`config.mk`:
```
export PLATFORM = ihp-sg13g2
export DESIGN_NAME = seq_shift_add_mult
export DESIGN_NICKNAME = d
export VERILOG_FILES = /design/src/rtl/seq_shift_add_mult.sv
export SDC_FILE = /design/constraint.sdc
export NUM_CORES = 1
export LEC_CHECK = 0
export ABC_AREA = 1
export BUFFER_PORTS_ARGS = -buffer_cell sg13g2_buf_2
export CORE_MARGIN = 20
export CORE_UTILIZATION = 50
export CTS_CLUSTER_DIAMETER = 30
export DETAILED_ROUTE_END_ITERATION = 10
export PLACE_DENSITY = 0.72
export SYNTH_ARGS = -nofsm -noshare
export SYNTH_HDL_FRONTEND = slang
export SYNTH_SLANG_ARGS = --single-unit
```
`constraint.sdc`:
```
create_clock -name clk -period 2.5 [get_ports clk]
set_clock_uncertainty 0.2 [all_clocks]
set_input_delay 0.625 -clock clk [delete_from_list [all_inputs] [get_ports clk]]
set_output_delay 0.625 -clock clk [all_outputs]
set_load 0.005 [all_outputs]
```
`src/rtl/seq_shift_add_mult.sv`:
```
// Sequential shift-and-add unsigned multiplier.
// One result per WIDTH+1 cycles; product held between completions.
module seq_shift_add_mult #(
    parameter int WIDTH = 8
) (
    input  logic               clk,
    input  logic               rst_n,
    input  logic               start,
    input  logic [WIDTH-1:0]   a,
    input  logic [WIDTH-1:0]   b,
    output logic               busy,
    output logic               done,
    output logic [2*WIDTH-1:0] product
);

    localparam int PW = 2 * WIDTH;
    localparam int CW = $clog2(WIDTH + 1);

    typedef enum logic [1:0] {
        ST_IDLE,
        ST_CALC,
        ST_DONE
    } state_t;

    state_t            state;
    state_t            state_d;
    logic              start_q;
    logic              start_edge;
    logic              load;
    logic              last;
    logic [PW-1:0]     mcand;
    logic [WIDTH-1:0]  mplier;
    logic [PW-1:0]     acc;
    logic [PW-1:0]     acc_nxt;
    logic [CW-1:0]     cnt;

    // Next-state decode, operand-load strobe and the per-step sum
    always_comb begin
        state_d    = state;
        load       = 1'b0;
        start_edge = start & ~start_q;
        last       = (cnt == CW'(WIDTH - 1));
        acc_nxt    = mplier[0] ? (acc + mcand) : acc;
        case (state)
            ST_IDLE: begin
                if (start_edge) begin
                    state_d = ST_CALC;
                    load    = 1'b1;
                end
            end
            ST_CALC: begin
                if (last) begin
                    state_d = ST_DONE;
                end
            end
            ST_DONE: begin
                if (start_edge) begin
                    state_d = ST_CALC;
                    load    = 1'b1;
                end else begin
                    state_d = ST_IDLE;
                end
            end
            default: state_d = ST_IDLE;
        endcase
    end

    // State, registered status flags and the shift-add datapath
    always_ff @(posedge clk or negedge rst_n) begin
        if (!rst_n) begin
            state   <= ST_IDLE;
            start_q <= 1'b0;
            busy    <= 1'b0;
            done    <= 1'b0;
            product <= '0;
            mcand   <= '0;
            mplier  <= '0;
            acc     <= '0;
            cnt     <= '0;
        end else begin
            state   <= state_d;
            start_q <= start;
            busy    <= (state_d == ST_CALC);
            done    <= (state == ST_CALC) && last;
            if (load) begin
                mcand  <= PW'(a);
                mplier <= b;
                acc    <= '0;
                cnt    <= '0;
            end else if (state == ST_CALC) begin
                acc    <= acc_nxt;
                mcand  <= mcand << 1;
                mplier <= mplier >> 1;
                cnt    <= cnt + CW'(1);
                if (last) begin
                    product <= acc_nxt;
                end
            end
        end
    end

endmodule

```
`ihp-sg13g2_excerpts/config.mk`:
```
# From ihp-sg13g2/config.mk (excerpt)
# A value set with ?= is a default, which the design's own settings replace.
export DONT_USE_CELLS += \
sg13g2_lgcp_1 \
sg13g2_sighold \
sg13g2_slgcp_1 \
sg13g2_dfrbp_2
export MIN_ROUTING_LAYER    ?= Metal2
export MAX_ROUTING_LAYER    ?= Metal5
```
`ihp-sg13g2_excerpts/tech.lef`:
```
# From ihp-sg13g2/lef/sg13g2_tech.lef (excerpt)
LAYER Metal1
  TYPE ROUTING ;
  DIRECTION HORIZONTAL ;
  PITCH 0.42 ;
  WIDTH 0.16 ;
END Metal1
LAYER Metal2
  TYPE ROUTING ;
  DIRECTION VERTICAL ;
  PITCH 0.48 ;
  WIDTH 0.20 ;
END Metal2
LAYER Metal3
  TYPE ROUTING ;
  DIRECTION HORIZONTAL ;
  PITCH 0.42 ;
  WIDTH 0.20 ;
END Metal3
LAYER Metal4
  TYPE ROUTING ;
  DIRECTION VERTICAL ;
  PITCH 0.48 ;
  WIDTH 0.20 ;
END Metal4
LAYER Metal5
  TYPE ROUTING ;
  DIRECTION HORIZONTAL ;
  PITCH 0.42 ;
  WIDTH 0.20 ;
END Metal5
# From ihp-sg13g2/lef/sg13g2_stdcell.lef (excerpt)
SITE CoreSite
  CLASS CORE ;
  SIZE 0.48 BY 3.78 ;
END CoreSite
```
`ihp-sg13g2_excerpts/setRC.tcl`:
```
# From ihp-sg13g2/setRC.tcl (excerpt)
# Resistance in kohm and capacitance in pF, per um of wire. Final timing uses extracted values instead.
set_layer_rc -layer Metal2 -resistance 2.53519E-03 -capacitance 1.69121E-04
set_layer_rc -layer Metal3 -resistance 1.54329E-03 -capacitance 1.82832E-04
set_layer_rc -layer Metal4 -resistance 6.31424E-04 -capacitance 1.66454E-04
set_layer_rc -layer Metal5 -resistance 6.84051E-04 -capacitance 8.57431E-05
set_wire_rc -signal -resistance 2.07259E-03 -capacitance 1.73072E-04
set_wire_rc -clock -resistance 2.48603E-03 -capacitance 1.44812E-04
```
`ihp-sg13g2_excerpts/cells.lib`:
```
/* An excerpt, not the whole library; the values are those that the flow read. It holds, for a
   selection of cell families, the type with the most instances after synthesis of the first run. It
   also covers part of the worst setup path after synthesis of the first run. Some of that path's
   arcs have their delay table, in full. Everything else is left out. */
/* ihp-sg13g2/lib/sg13g2_stdcell_typ_1p20V_25C.lib */
library (sg13g2_stdcell_typ_1p20V_25C) {
  delay_model : table_lookup;
  capacitive_load_unit (1,pf);
  leakage_power_unit : "1pW";
  time_unit : "1ns";
  voltage_unit : "1V";
  input_threshold_pct_fall : 50;
  input_threshold_pct_rise : 50;
  nom_temperature : 25;
  nom_voltage : 1.2;
  output_threshold_pct_fall : 50;
  output_threshold_pct_rise : 50;
  slew_lower_threshold_pct_fall : 20;
  slew_lower_threshold_pct_rise : 20;
  slew_upper_threshold_pct_fall : 80;
  slew_upper_threshold_pct_rise : 80;
  operating_conditions (sg13g2_stdcell_typ_1p20V_25C) {
    process : 1;
    temperature : 25;
    voltage : 1.2;
  }
  lu_table_template (TIMING_DELAY_7x7ds1) {
    variable_1 : input_net_transition;
    variable_2 : total_output_net_capacitance;
  }
  cell (sg13g2_dfrbpq_1) {
    area : 48.9888;
    cell_leakage_power : 510.516;
    pin (Q) {
      direction : "output";
      function : "IQ";
      timing () {
        related_pin : "CLK";
        timing_sense : non_unate;
        timing_type : rising_edge;
        cell_rise (TIMING_DELAY_7x7ds1) {
          index_1 ("0.0186, 0.0966, 0.174, 0.3294, 0.6408, 1.263, 2.5074");
          index_2 ("0.001, 0.0234, 0.039, 0.0648, 0.108, 0.18, 0.3");
          values ( \
            "0.156312, 0.221556, 0.264872, 0.336742, 0.456284, 0.655461, 0.98727", \
            "0.193883, 0.259702, 0.303134, 0.374646, 0.494267, 0.693571, 1.02603", \
            "0.219552, 0.28525, 0.328671, 0.400172, 0.519756, 0.718981, 1.05283", \
            "0.258003, 0.323679, 0.367198, 0.438686, 0.558207, 0.75734, 1.0894", \
            "0.313349, 0.378983, 0.422406, 0.494019, 0.613563, 0.812697, 1.14462", \
            "0.389671, 0.455303, 0.498808, 0.570266, 0.689911, 0.889149, 1.22102", \
            "0.492522, 0.55849, 0.601935, 0.673454, 0.793027, 0.992345, 1.32417" \
          );
        }
      }
    }
    pin (CLK) {
      direction : "input";
      capacitance : 0.00276968;
    }
    pin (D) {
      direction : "input";
      capacitance : 0.00141962;
    }
    pin (RESET_B) {
      direction : "input";
      capacitance : 0.00508666;
    }
    ff (IQ,IQN) {
      clear : "RESET_B'";
      clocked_on : "CLK";
      next_state : "D";
    }
  }
  cell (sg13g2_inv_1) {
    area : 5.4432;
    cell_leakage_power : 63.0032;
    pin (Y) {
      direction : "output";
      function : "!(A)";
    }
    pin (A) {
      direction : "input";
      capacitance : 0.00286745;
    }
  }
  cell (sg13g2_nand2_1) {
    area : 7.2576;
    cell_leakage_power : 81.2456;
    pin (Y) {
      direction : "output";
      function : "!(A*B)";
    }
    pin (A) {
      direction : "input";
      capacitance : 0.00288593;
    }
    pin (B) {
      direction : "input";
      capacitance : 0.00297812;
    }
  }
  cell (sg13g2_nand2b_2) {
    area : 14.5152;
    pin (Y) {
      direction : "output";
      function : "!(!A_N*B)";
      timing () {
        related_pin : "B";
        timing_sense : negative_unate;
        timing_type : combinational;
        cell_rise (TIMING_DELAY_7x7ds1) {
          index_1 ("0.0186, 0.0966, 0.174, 0.3294, 0.6408, 1.263, 2.5074");
          index_2 ("0.001, 0.0468, 0.078, 0.1296, 0.216, 0.36, 0.6");
          values ( \
            "0.0202435, 0.0865096, 0.129812, 0.201265, 0.320846, 0.520404, 0.852267", \
            "0.0386663, 0.129232, 0.174052, 0.245891, 0.36561, 0.564777, 0.897035", \
            "0.0476274, 0.162803, 0.213004, 0.287592, 0.407751, 0.60722, 0.939566", \
            "0.0583071, 0.215122, 0.278341, 0.36516, 0.493253, 0.695358, 1.02753", \
            "0.0696699, 0.29076, 0.37596, 0.489502, 0.644076, 0.865425, 1.2064", \
            "0.0788589, 0.387043, 0.50979, 0.664964, 0.869806, 1.14435, 1.532", \
            "0.0788599, 0.503476, 0.67855, 0.903463, 1.19085, 1.56368, 2.05773" \
          );
        }
      }
    }
    pin (A_N) {
      direction : "input";
      capacitance : 0.00219968;
    }
    pin (B) {
      direction : "input";
      capacitance : 0.00561566;
    }
  }
  cell (sg13g2_nor2_1) {
    area : 7.2576;
    cell_leakage_power : 82.9235;
    pin (Y) {
      direction : "output";
      function : "!(A+B)";
    }
    pin (A) {
      direction : "input";
      capacitance : 0.00304068;
    }
    pin (B) {
      direction : "input";
      capacitance : 0.00291906;
    }
  }
  cell (sg13g2_o21ai_1) {
    area : 9.072;
    cell_leakage_power : 126.64;
    pin (Y) {
      direction : "output";
      function : "!((A1+A2)*B1)";
    }
    pin (A1) {
      direction : "input";
      capacitance : 0.00337155;
    }
    pin (A2) {
      direction : "input";
      capacitance : 0.0033406;
    }
    pin (B1) {
      direction : "input";
      capacitance : 0.00320963;
    }
  }
}
```
Yosys cells after proc, flatten, opt, wreduce, memory -nomap -nowiden --
Index checks and enable logic that the tools add are counted.
Storage, ports and cells: register bits 65, bits in latches 0, bits in writable memories 0, bits in read-only memories 0, input bits 19, output and inout port bits 18, word-level logic and storage cells 38, memories kept 0
Operators by class: $add $sub $neg 2, multiply operators 0, divide/modulo/power cells 0, order comparisons 0, equality and inequality tests 4, shift-type cells 0, muxes and demuxes 15, bitwise operators 3, reductions and logical operators 5
Operators with widths (count):
- 2-to-1 mux 16 bit | 5
- adder 16 bit | 1
- 2-to-1 mux 8 bit | 2
- 2-to-1 mux 4 bit | 2
- one-hot mux 2 bit (3 select lines) | 1
- adder 4 x 1 -> 4 bit (second input constant) | 1
- == test 2 x 1 -> 1 bit (second input constant) | 2
- == test 4 x 3 -> 1 bit (second input constant) | 1
- 2-to-1 mux 2 bit | 2
- 2-to-1 mux 1 bit | 3
- AND reduction 3 bit | 1
- == test 2 bit (second input constant) | 1
- logical NOT 2 bit | 1
- inverter 1 bit | 2
- nonzero test 2 bit | 1
- OR reduction 2 bit | 1
- bitwise AND 1 bit | 1
- logical AND 1 bit | 1

Depth between registers and ports, before layout --
Gate-level depths: netlist of the first run.
depth in word-level cells 6, gate-level depth with buffers 24, depth with buffers taken out 24

Least setup slack after synthesis of the first run --
Ideal clock, no wire load.
kind flip-flop to flip-flop, start point register acc[0], end point register acc[14], setup time 0.120 ns, arrival 1.498 ns, data required time 2.180 ns, slack 0.683 ns, cell stages (with the launch flop) 22, buffers on the path 0, clock period less this slack 1.817 ns, cell sequence dfrbpq_1 > nand2_2 > o21ai_1 > nand2_2 > nand2_2 > nand2_2 > nand2_2 > nand2_2 > nand2b_2 > nand3_1 > nand2b_2 > nand3_1 > nand2b_2 > nand3_1 > nand2b_2 > nand3_1 > nand2b_2 > nand2_2 > nand2_2 > nand3_1 > nand3_1 > nand2_1
On the way: cells in the longest elaborated chain, start to end 4
RTL lines:
- from (decl) | RTL line 33 | logic [PW-1:0] acc;
- from (signal assigned) | RTL line 91 | acc <= acc_nxt;
- adder 16 bit | RTL line 43 | acc_nxt = mplier[0] ? (acc + mcand) : acc;
- 2-to-1 mux 16 bit | RTL line 43
- 2-to-1 mux 16 bit | RTL line 90 | end else if (state == ST_CALC) begin
- 2-to-1 mux 16 bit | RTL line 85 | if (load) begin
Every way passes these cells. The select of a mux whose other input is x is not followed. A chain may end at the register's enable or synchronous reset.

Final worst setup path of the first run --
start point register mcand[0], end point register product[15]
On the way: cells in the longest elaborated chain, start to end 2
RTL lines:
- from (decl) | RTL line 31 | logic [PW-1:0] mcand;
- from (signal assigned) | RTL line 86 | mcand <= PW'(a);
- from (signal assigned) | RTL line 92 | mcand <= mcand << 1;
- adder 16 bit | RTL line 43
- 2-to-1 mux 16 bit | RTL line 43
- to (signal assigned) | RTL line 96 | product <= acc_nxt;
- to (decl) | RTL line 13 | output logic [2*WIDTH-1:0] product
Every way passes these cells.

Cells and area after synthesis of the first run, for the excerpt's cell types --
Instances and area:
- nand2_1 | count 84, total area 609.6 um2
- dfrbpq_1 | count 63, total area 3086.3 um2
- o21ai_1 | count 57, total area 517.1 um2
- inv_1 | count 44, total area 239.5 um2
- nor2_1 | count 26, total area 188.7 um2
- nand2b_2 | count 5, total area 72.6 um2
- types not in the excerpt (18) | count 110, total area 1131.7 um2
- total | count 389, total area 5845.5 um2

Slew, load and delay along the worst setup path after synthesis of the first run --
Ideal clock, no wire load.
Start of the path: kind flip-flop to flip-flop, launch clock arrival 0.0000 ns
Arcs:
- dfrbpq_1 | pins CLK->Q, transitions rise->rise, slew at the input 0.0000 ns, fanout 3, load capacitance 0.0145 pF, arc delay 0.1867 ns
- nand2_2 | pins B->Y, transitions rise->fall, slew at the input 0.0691 ns, fanout 2, load capacitance 0.0089 pF, arc delay 0.0675 ns
- o21ai_1 | pins A1->Y, transitions fall->rise, slew at the input 0.0475 ns, fanout 2, load capacitance 0.0080 pF, arc delay 0.1270 ns
- nand2_2 | pins A->Y, transitions rise->fall, slew at the input 0.1165 ns, fanout 3, load capacitance 0.0112 pF, arc delay 0.0802 ns
- nand2_2 | pins A->Y, transitions fall->rise, slew at the input 0.0614 ns, fanout 1, load capacitance 0.0057 pF, arc delay 0.0387 ns
- nand2_2 | pins A->Y, transitions rise->fall, slew at the input 0.0342 ns, fanout 2, load capacitance 0.0084 pF, arc delay 0.0489 ns
- nand2_2 | pins A->Y, transitions fall->rise, slew at the input 0.0452 ns, fanout 2, load capacitance 0.0109 pF, arc delay 0.0428 ns
- nand2_2 | pins A->Y, transitions rise->fall, slew at the input 0.0414 ns, fanout 2, load capacitance 0.0084 pF, arc delay 0.0510 ns
- nand2b_2 | pins B->Y, transitions fall->rise, slew at the input 0.0412 ns, fanout 2, load capacitance 0.0059 pF, arc delay 0.0334 ns
- nand3_1 | pins A->Y, transitions rise->fall, slew at the input 0.0316 ns, fanout 2, load capacitance 0.0084 pF, arc delay 0.0940 ns
- nand2b_2 | pins B->Y, transitions fall->rise, slew at the input 0.0944 ns, fanout 2, load capacitance 0.0059 pF, arc delay 0.0478 ns
- nand3_1 | pins A->Y, transitions rise->fall, slew at the input 0.0371 ns, fanout 2, load capacitance 0.0078 pF, arc delay 0.0919 ns
- nand2b_2 | pins B->Y, transitions fall->rise, slew at the input 0.0934 ns, fanout 2, load capacitance 0.0059 pF, arc delay 0.0475 ns
- nand3_1 | pins A->Y, transitions rise->fall, slew at the input 0.0369 ns, fanout 2, load capacitance 0.0084 pF, arc delay 0.0960 ns
- nand2b_2 | pins B->Y, transitions fall->rise, slew at the input 0.0986 ns, fanout 2, load capacitance 0.0059 pF, arc delay 0.0486 ns
- nand3_1 | pins A->Y, transitions rise->fall, slew at the input 0.0379 ns, fanout 2, load capacitance 0.0084 pF, arc delay 0.0964 ns
- nand2b_2 | pins B->Y, transitions fall->rise, slew at the input 0.0986 ns, fanout 2, load capacitance 0.0088 pF, arc delay 0.0544 ns
- nand2_2 | pins A->Y, transitions rise->fall, slew at the input 0.0431 ns, fanout 1, load capacitance 0.0055 pF, arc delay 0.0448 ns
- nand2_2 | pins A->Y, transitions fall->rise, slew at the input 0.0335 ns, fanout 1, load capacitance 0.0031 pF, arc delay 0.0273 ns
- nand3_1 | pins B->Y, transitions rise->fall, slew at the input 0.0300 ns, fanout 2, load capacitance 0.0057 pF, arc delay 0.0857 ns
- nand3_1 | pins A->Y, transitions fall->rise, slew at the input 0.0749 ns, fanout 1, load capacitance 0.0029 pF, arc delay 0.0494 ns
- nand2_1 | pins A->Y, transitions rise->fall, slew at the input 0.0379 ns, fanout 1, load capacitance 0.0014 pF, arc delay 0.0377 ns
End of the path: arrival 1.4977 ns, data required time 2.1804 ns, slack 0.6827 ns

==> reports/results.tsv, run 1 <==
metric	value	unit
outcome	finished, violations left	
violations	fanout limit	
netlist.area_leader.share	0.528	
cts_tree	done	
yosysSeqAreaShare	0.528	
p_per_area	632	nW/um2
grt_pass1_wl	16.7	mm
min_from	product[9]	
gp_congestion	0.495	
fp.dieH	148	um
fin_util	0.608	
setup_viol	0	
wire_per_inst	22.6	um
holdPathEnd	product[9]	
first_global_vias	2829	
yosysWarnings	1	
n_tap_cell	0	
dpl_cell_area	6270	um2
routed_wl	10.4	mm
fin_ws	403	ps
synthMuxAreaShare	0.0124	
slowest_delay	220	ps
drv_cap	0	
place_ws	429	ps
drt_iter0_drc	131	
synth_common_cells	nand2_1 (84), dfrbpq_1 (63), o21ai_1 (57), inv_1 (44), nor2_1 (26)	
numCtsBuffers	17	
dp_hpwl	7.97	mm
ant_nets	0	
leakage	307	nW
rsz0062_at_grt	false	
fill_cells	584	
synth_comb_area_leader	simple AND/OR/NAND/NOR gates	
initial_core_util	0.533	
ys_seq_elements	63	
synth_compound_area_frac	0.145	
synth_cell_type_count	24	
num_rows	27	
synthToLayoutAreaGrowth	14.1	%
reg2reg_slack	400	ps
final_layout_size_suffix_gt1_frac	0.151	
wl_metal4	273	um
tightest_slew	230	ps
clk_latency	330	ps
critPathLaunchType	flip-flop	
die_x	148	um
first_pass_iters	4	
r2r_cells	23	
cts_resized	0	
io_buffers	36	
ys.flop_type	dfrbpq_1	
clockBufferDepth	2	
synth_area_leaders	dfrbpq_1 (53%), nand2_1 (10%), o21ai_1 (8.8%)	
crit_fanout	4	
drt-metal2-wl	5.44	mm
critPathRequiredTime	2510	ps
wl_metal3	4.64	mm
dieArea	21900	um2
clkTransAtPathRegs	30	ps
total_power	0.00421	W
yosysMostFrequentCell	nand2_1	
fmax	477	MHz
crit_type	flip-flop to flip-flop	
grtUsageTotal	0.0679	
root_buffer	buf_4	
boundaryPins	37	
final-hold-violation-count	0	
irDropWorstVdd	0.00570	V
synth-xor-area-share	0.0248	
worst_path_most_repeated_cell	nand2_1	
cp-end-kind	flip-flop	
rr_startpoint	mcand[0]	
yosys.area_share.simple	0.228	
cts_sinks	63	
design_area	6670	um2
viasPerCell	5.98	
regToRegEndpoint	product[15]	
cp_cell_sequence	nand2_2 -> o21ai_1 -> nand2_2 -> nand2_2 -> nand2_2 -> nand2_2 -> nand2_2 -> nand2_1 -> nand2_1 -> nand2_1 -> nand3_1 -> nand2_1 -> nand2_1 -> nand2_2 -> nand2_1 -> nand2_2 -> nand2_1 -> nand2_1 -> nand3_1 -> nand3_1 -> nand2_1 -> nand3_1 -> nand2_1	
arrival	2110	ps
hold_buffers	0	
finalCritPeriodShare	0.839	
antenna_found_initial	0	
maxSlewHeadroom	0.908	
hold_depth	2	
num_antenna_cells	0	
core-area	11000	um2
postCtsSetupRepairBufs	0	
hold_class	flip-flop to flip-flop	
drc_errors	0	
syn_nets	408	
overflow	0	
route.vias.total	2740	
slowest_stage	dfrbpq_1	
maxSlewViolCount	0	
syn_inst	389	
fin_nets	478	
grt_max_degree	17	
fanout_violations	1	
avgSynthCellArea	15.0	um2
synth_area_leader_cell	dfrbpq_1	
tns	0	ps
synth_area	5850	um2
fin_crit	2100	ps
htree_levels	4	
## cell type report
cell class,count,area [um2],area share
multi-input combinational,267,2400,0.360
clock inverter,1,5.44,0.000816
sequential,63,3090,0.463
inverter,44,240,0.0359
clock buffer,17,392,0.0588
timing repair buffer,66,544,0.0816
## state kept, by name, summed over array words and instances, names as in the netlist
name / count
done: 1
cnt: 4
mplier: 8
acc: 16
state: 1
start_q: 1
mcand: 16
product: 16
## report_power, final
part	internal (W)	switching, W	total, W
registers	0.00197	0.000182	0.00215
logic	0.000519	0.000790	0.00131
clock network	0.000482	0.000274	0.000757
## placed cells by master (no fill, tap or decap)
master    Yosys  final
xor2_1        8      8
nand2_2      10     10
buf_4         1      1
dfrbpq_1     63     63
nor4_1        1      1
buf_8         0     16
o21ai_1      57     57
nand2_1      84     84
buf_1        12     30
nand2b_1      7      7
a21oi_1      20     20
mux2_1        4      4
nand4_1       1      1
and2_1        1      1
or2_2         1      1
nor2b_1       7      7
nor2_1       26     26
buf_2         2     36
xnor2_1       2      2
nand3b_1      3      3
nor3_1        1      1
a22oi_1      14     14
inv_1        44     45
nand2b_2      5      5
nand3_1      15     15
## cell families (layout without fill, tap and decap cells)
logic type	count (synthesis)	after routing
simple gates	162	162
compound gates	91	91
flops	63	63
mux	4	4
xor+xnor	10	10
buf+inv	59	128
## worst max path at each step
stage | end | cells past startpoint | startpoint
global route | product[15] | 24 | acc[0]
finish | product[15] | 23 | mcand[0]
global placement | product[14] | 21 | mcand[0]
floorplan | acc[14] | 21 | acc[0]
CTS | product[15] | 23 | mcand[0]
detailed placement | product[15] | 23 | mcand[0]
## metal layers
metal / global-route usage / part of all wire / vias to the layer above
Metal5: 0 / 0.00058 / -
Metal4: 0 / 0.026 / 2
Metal3: 0.114 / 0.45 / 60
Metal2: 0.164 / 0.52 / 1224
Metal1: - / - / 1454
## through the flow
stage	hold WS [ps]	cells
CTS	91.3	458
finish	85.7	458
floorplan	69.0	389
global placement	77.7	440
global route	107	458
detailed placement	80.8	440
## critical path, delay by kind of cell, from the launching register on
kind	cells	cell delay, ps
compound gates	1	140
flops	1	220
simple gates	22	1410
Note: power is estimated with default switching activity, not from simulation.
==> run 2: changes to the inputs <==
==> constraint.sdc (replaced) <==
create_clock -name clk -period 2 [get_ports clk]
set_clock_uncertainty 0.2 [all_clocks]
set_input_delay 0.5 -clock clk [delete_from_list [all_inputs] [get_ports clk]]
set_output_delay 0.5 -clock clk [all_outputs]
set_load 0.005 [all_outputs]
==> reports/results.tsv, run 2 (synthesized netlist as in run 1, its figures left out) <==
metric	value	unit	change
outcome	finished, violations left		
violations	fanout limit, setup timing		
htree_levels	4		unchanged
dp.cells	446		+1.4%
gr-usage-metal3	0.117		+0.00290
rsz0062_at_grt	true		
crit_type	flip-flop to flip-flop		
cp_top_family	simple AND/OR/NAND/NOR gates		
viasPerCell	5.99		+0.19%
fin_nets	501		+4.8%
antenna_found_initial	0		unchanged
p_sw	0.00161	W	+29%
final_layout_size_suffix_gt1_frac	0.168		+0.0177
first_pass_iters	4		unchanged
clk_latency	330	ps	about the same
fin_crit	2020	ps	-80.3 ps
design_area	6880	um2	+3.2%
numCtsBuffers	17		unchanged
grtUsageTotal	0.0714		+0.00345
fin_ws	-16.6	ps	-420 ps
tightest_slew	244	ps	+13.8 ps
critPathLaunchType	flip-flop		
dpl_cell_area	6340	um2	+1.0%
route.vias.total	2883		+5.2%
power_frac_clock	0.178		-0.002
num_rows	27		unchanged
cp-end-kind	flip-flop		
irDropWorstVdd	0.00937	V	+64%
slowest_stage	dfrbpq_2		
grt_max_degree	17		unchanged
use_metal2	0.176		+0.0121
first_global_vias	2945		+4.1%
dieArea	21900	um2	unchanged
cp_cell_sequence	nand2_2 -> o21ai_1 -> nand2_2 -> nand2_2 -> nand2_2 -> nand2_2 -> nand2_2 -> nand2b_2 -> nand3_1 -> nand2b_2 -> nand3_1 -> nand2b_2 -> nand3_1 -> nand2b_2 -> nand3_1 -> nand2b_2 -> nand3b_1 -> nand3_1 -> nand3_1 -> nand2_1		
core-area	11000	um2	unchanged
boundaryPins	37		unchanged
maxSlewViolCount	0		unchanged
leakage	295	nW	-4.0%
reg_top3	acc: 16 flops, mcand: 16 flops, product: 16 flops		
layout_commonest_cell	nand2_1		
gp_congestion	0.491		-0.75%
finalCritPeriodShare	1.01		+0.170
slowest_delay	190	ps	-30 ps
power_frac_seq	0.500		-0.010
initial_core_util	0.533		unchanged
p_per_area	781	nW/um2	+24%
drt_iter0_drc	110		-16%
synthToLayoutAreaGrowth	17.7	%	
io_buffers	36		unchanged
grt_pass1_wl	17.7	mm	+6.2%
fanout_violations	1		unchanged
hold_class	input port to flip-flop		
setup_viol	1		+1
wire_per_inst	22.9	um	+1.3%
dp_hpwl	8.08	mm	+1.4%
cts_tree	done		
routed_wl	11.0	mm	+6.4%
path_buf_inv	0		unchanged
drc_errors	0		unchanged
grtUsagemetal4	0		unchanged
overflow	0		unchanged
p_sw_frac	0.300		+0.00417
ant_nets	0		unchanged
hold_buffers	0		unchanged
fp.dieH	148	um	unchanged
cts_sinks	63		unchanged
n_tap_cell	0		unchanged
num_antenna_cells	0		unchanged
critPathRequiredTime	2010	ps	-500 ps
final-hold-violation-count	0		unchanged
final_cells	481		+5.0%
place_ws	-43.6	ps	-473 ps
layout_common_cells	nand2_1 (83), dfrbpq_1 (59), o21ai_1 (57)		
root_buffer	buf_4		
fmax	496	MHz	+4.0%
busiest_layer	Metal2		
arrival	2030	ps	-80 ps
die_x	148	um	unchanged
tns	-16.6	ps	-16.6 ps
hold_slack	61.1	ps	-24.7 ps
pwr-share-comb	0.322		+0.011
clockBufferDepth	2		unchanged
clkTransAtPathRegs	30	ps	about the same
maxSlewHeadroom	0.903		-0.00551
drv_cap	0		unchanged
p_int	0.00376	W	+27%
crit_fanout	2		-2
[run 2: cell count changes in the layout (fill, tap and decap cells not counted), sizes merged]
cell | before | now
buf | 83 | 106
[run 2: metrics by stage]
stage	power, W	utilization
4_1_cts	0.00534	0.619
5_1_grt	0.00570	0.627
3_3_place_gp	0.00429	0.577
2_1_floorplan	0.00381	-
6_report	0.00537	0.627
3_5_place_dp	0.00435	0.577
[run 2: repair_timing]
item                       in CTS  in global routing
pin swaps                       1                  4
gates resized for setup         1                  7
cloned                          0                  0
setup endpoints to repair       4                 10
setup buffers                   8                 10
[run 2: layout make-up]
type | count | area, um2
fillers | 580 | 4090
flip-flops and latches | 63 | 3090
repair buffers | 89 | 733
multi-input cells | 267 | 2420
clock buffers | 17 | 392
inverters | 44 | 240
clock inverters | 1 | 5.44
[run 2: power by group through the flow]
stage | clock [W] | sequential, W | combinational [W]
after global routing | 0.00102 | 0.00273 | 0.00195
after global placement | 0 | 0.00269 | 0.00161
final | 0.000954 | 0.00269 | 0.00173
after detailed placement | 0 | 0.00270 | 0.00165
after CTS | 0.000970 | 0.00269 | 0.00168
after floorplan | 0 | 0.00264 | 0.00117
[run 2: worst paths after layout]
kind                          endpoint       start  cells after the start  slack, ps
max                        product[14]    mcand[0]                     20        -20
min                            start_q       start                      1         60
max reg2reg                product[14]    mcand[0]                     20        -20
min reg2reg                 product[9]  product[9]                      2         90
max in group asynchronous     mcand[4]       rst_n                      3        950
min in group asynchronous  product[15]       rst_n                      1        220
[run 2: worst reg2reg max path: cells and delay by family (launching register included)]
kind | cells | stage delay, ps
AND/OR/NAND/NOR | 19 | 1380
flip-flops | 1 | 190
AO/OA/AOI/OAI | 1 | 130
[run 2: per-layer routing]
| metal | up-vias | wire (um) |
|---|---|---|
| Metal4 | 0 | 327 |
| Metal2 | 1308 | 5860 |
| Metal1 | 1505 | - |
| Metal5 | - | 0 |
| Metal3 | 70 | 4830 |
==> run 3: changes to the inputs <==
--- a/config.mk
+++ b/config.mk
@@ -8,10 +8,10 @@
 export ABC_AREA = 1
 export BUFFER_PORTS_ARGS = -buffer_cell sg13g2_buf_2
 export CORE_MARGIN = 20
-export CORE_UTILIZATION = 50
+export CORE_UTILIZATION = 53
 export CTS_CLUSTER_DIAMETER = 30
 export DETAILED_ROUTE_END_ITERATION = 10
-export PLACE_DENSITY = 0.72
+export PLACE_DENSITY = 0.75
 export SYNTH_ARGS = -nofsm -noshare
 export SYNTH_HDL_FRONTEND = slang
 export SYNTH_SLANG_ARGS = --single-unit
==> reports/results.tsv, run 3 (synthesized netlist as in run 1, its figures left out) <==
metric	value	unit	change
irDropWorstVdd	0.00718	V	-23%
layout_commonest_cell	nand2_1		
wl_metal3	4.83	mm	about the same
synthToLayoutAreaGrowth	16.7	%	
tns	0	ps	+16.6 ps
core-area	10700	um2	-2.7%
grt_max_degree	17		unchanged
critPathRequiredTime	2010	ps	about the same
finalCritPeriodShare	0.991		-0.0177
fin_crit	1980	ps	-35.4 ps
drt_iter0_drc	136		+24%
hold_class	input port to flip-flop		
clockBufferDepth	2		unchanged
arrival	1990	ps	-40 ps
final-hold-violation-count	0		unchanged
drv_cap	0		unchanged
gp_congestion	0.508		+3.4%
grtUsagemetal4	0		unchanged
busiest_layer	Metal2		
num_antenna_cells	0		unchanged
cp_cell_sequence	nand2_2 -> o21ai_1 -> nand2_2 -> nand2_2 -> nand2_2 -> nand2_2 -> nand2_2 -> nand2b_2 -> nand3_1 -> nand2b_2 -> nand3_1 -> nand2b_2 -> nand3_1 -> nand2b_2 -> nand3_1 -> nand2b_2 -> nand2_2 -> nand2_2 -> nand3_1 -> nand3_1 -> nand2_1		
dp_hpwl	8.10	mm	+0.16%
die_x	145	um	-2.1%
fin_ws	18.8	ps	+35.4 ps
wire_per_inst	22.5	um	-1.6%
reg_top3	acc: 16 flops, mcand: 16 flops, product: 16 flops		
slowest_stage	dfrbpq_2		
clkTransAtPathRegs	30	ps	about the same
p_per_area	785	nW/um2	+0.46%
first_global_vias	2903		-1.4%
outcome	finished, violations left		
initial_core_util	0.547		+0.0147
maxSlewViolCount	0		unchanged
worst_path_most_repeated_cell	nand2_2		
num_rows	27		unchanged
viasPerCell	5.93		-1.1%
n_tap_cell	0		unchanged
total_power	0.00535	W	-0.39%
wl_metal4	309	um	-5.5%
first_pass_iters	4		unchanged
cts_sinks	63		unchanged
final_layout_size_suffix_gt1_frac	0.184		+0.0159
crit_type	flip-flop to flip-flop		
root_buffer	buf_4		
grt_pass1_wl	17.3	mm	-2.2%
tightest_slew	242	ps	-2.27 ps
critPathLaunchType	flip-flop		
antenna_found_initial	0		unchanged
io_buffers	36		unchanged
cts_tree	done		
seq_area	3090	um2	unchanged
leakage	280	nW	-5.0%
design_area	6820	um2	-0.84%
drc_errors	0		unchanged
htree_levels	4		unchanged
overflow	0		unchanged
place_ws	-28.9	ps	+14.7 ps
clk_latency	330	ps	about the same
gr-usage-metal3	0.118		+0.00114
fmax	505	MHz	+1.8%
crit_fanout	2		unchanged
numCtsBuffers	17		unchanged
fin_nets	492		-1.8%
rsz0062_at_grt	true		
fp.dieH	145	um	-2.1%
slowest_delay	190	ps	about the same
hold_buffers	0		unchanged
dieArea	21000	um2	-4.1%
ant_nets	0		unchanged
setup_viol	0		-1
boundaryPins	37		unchanged
route.vias.total	2797		-3.0%
layout_common_cells	nand2_1 (73), dfrbpq_1 (59), o21ai_1 (57)		
maxSlewHeadroom	0.904		+0.000905
fin_util	0.639		+0.0118
fill_cells	562		-3.1%
dpl_cell_area	6330	um2	-0.14%
fanout_violations	1		unchanged
drt-metal2-wl	5.49	mm	-6.3%
violations	fanout limit		
multi_input_area	2440	um2	+0.98%
routed_wl	10.6	mm	-3.5%
cp-end-kind	flip-flop		
use_metal2	0.177		+0.00109
grtUsageTotal	0.0720		+0.000600
run 3: layout make-up:
class	count	area share
sequential	63	0.453
clock inverter	1	0.000798
multi-input combinational	267	0.358
inverter	44	0.0351
timing repair buffer	80	0.0955
clock buffer	17	0.0574
run 3: worst max-delay path, delay by kind of cell, from the launching register on:
kind | cells | cell delay [ps]
AO/OA/AOI/OAI | 1 | 140
flip-flops | 1 | 190
AND/OR/NAND/NOR | 20 | 1340
run 3: repair_timing:
item	CTS	global route
resized for setup	9	6
endpoints found under the setup margin	4	6
pin swaps	3	2
setup buffers	3	4
run 3: path summary, 6_finish.rpt:
| kind | startpoint | end | slack, ps | depth (start not counted) |
|---|---|---|---|---|
| max | acc[0] | acc[14] | 20 | 21 |
| min | start | start_q | 70 | 1 |
| max reg2reg | acc[0] | acc[14] | 20 | 21 |
| min reg2reg | product[13] | product[13] | 90 | 2 |
| max in group asynchronous | rst_n | mplier[3] | 950 | 3 |
| min in group asynchronous | rst_n | mcand[14] | 190 | 1 |
run 3: metrics by stage:
| stage | std cells | hold slack, ps |
|---|---|---|
| after floorplan | 389 | 69.0 |
| after global placement | 447 | 79.0 |
| after detailed placement | 447 | 80.3 |
| after CTS | 468 | 59.0 |
| after global routing | 472 | 46.7 |
| final | 472 | 70.4 |
run 3: report_power, final:
part           total, W  internal (W)  switching (W)
combinational   0.00172      0.000689        0.00104
clock          0.000946      0.000602       0.000343
sequential      0.00268       0.00246       0.000221
total           0.00535       0.00375        0.00160
run 3: metal layers:
layer / part of all wire / vias to the layer above
Metal1: - / 1483
Metal2: 0.52 / 1254
Metal5: 0 / -
Metal4: 0.029 / 0
Metal3: 0.45 / 60
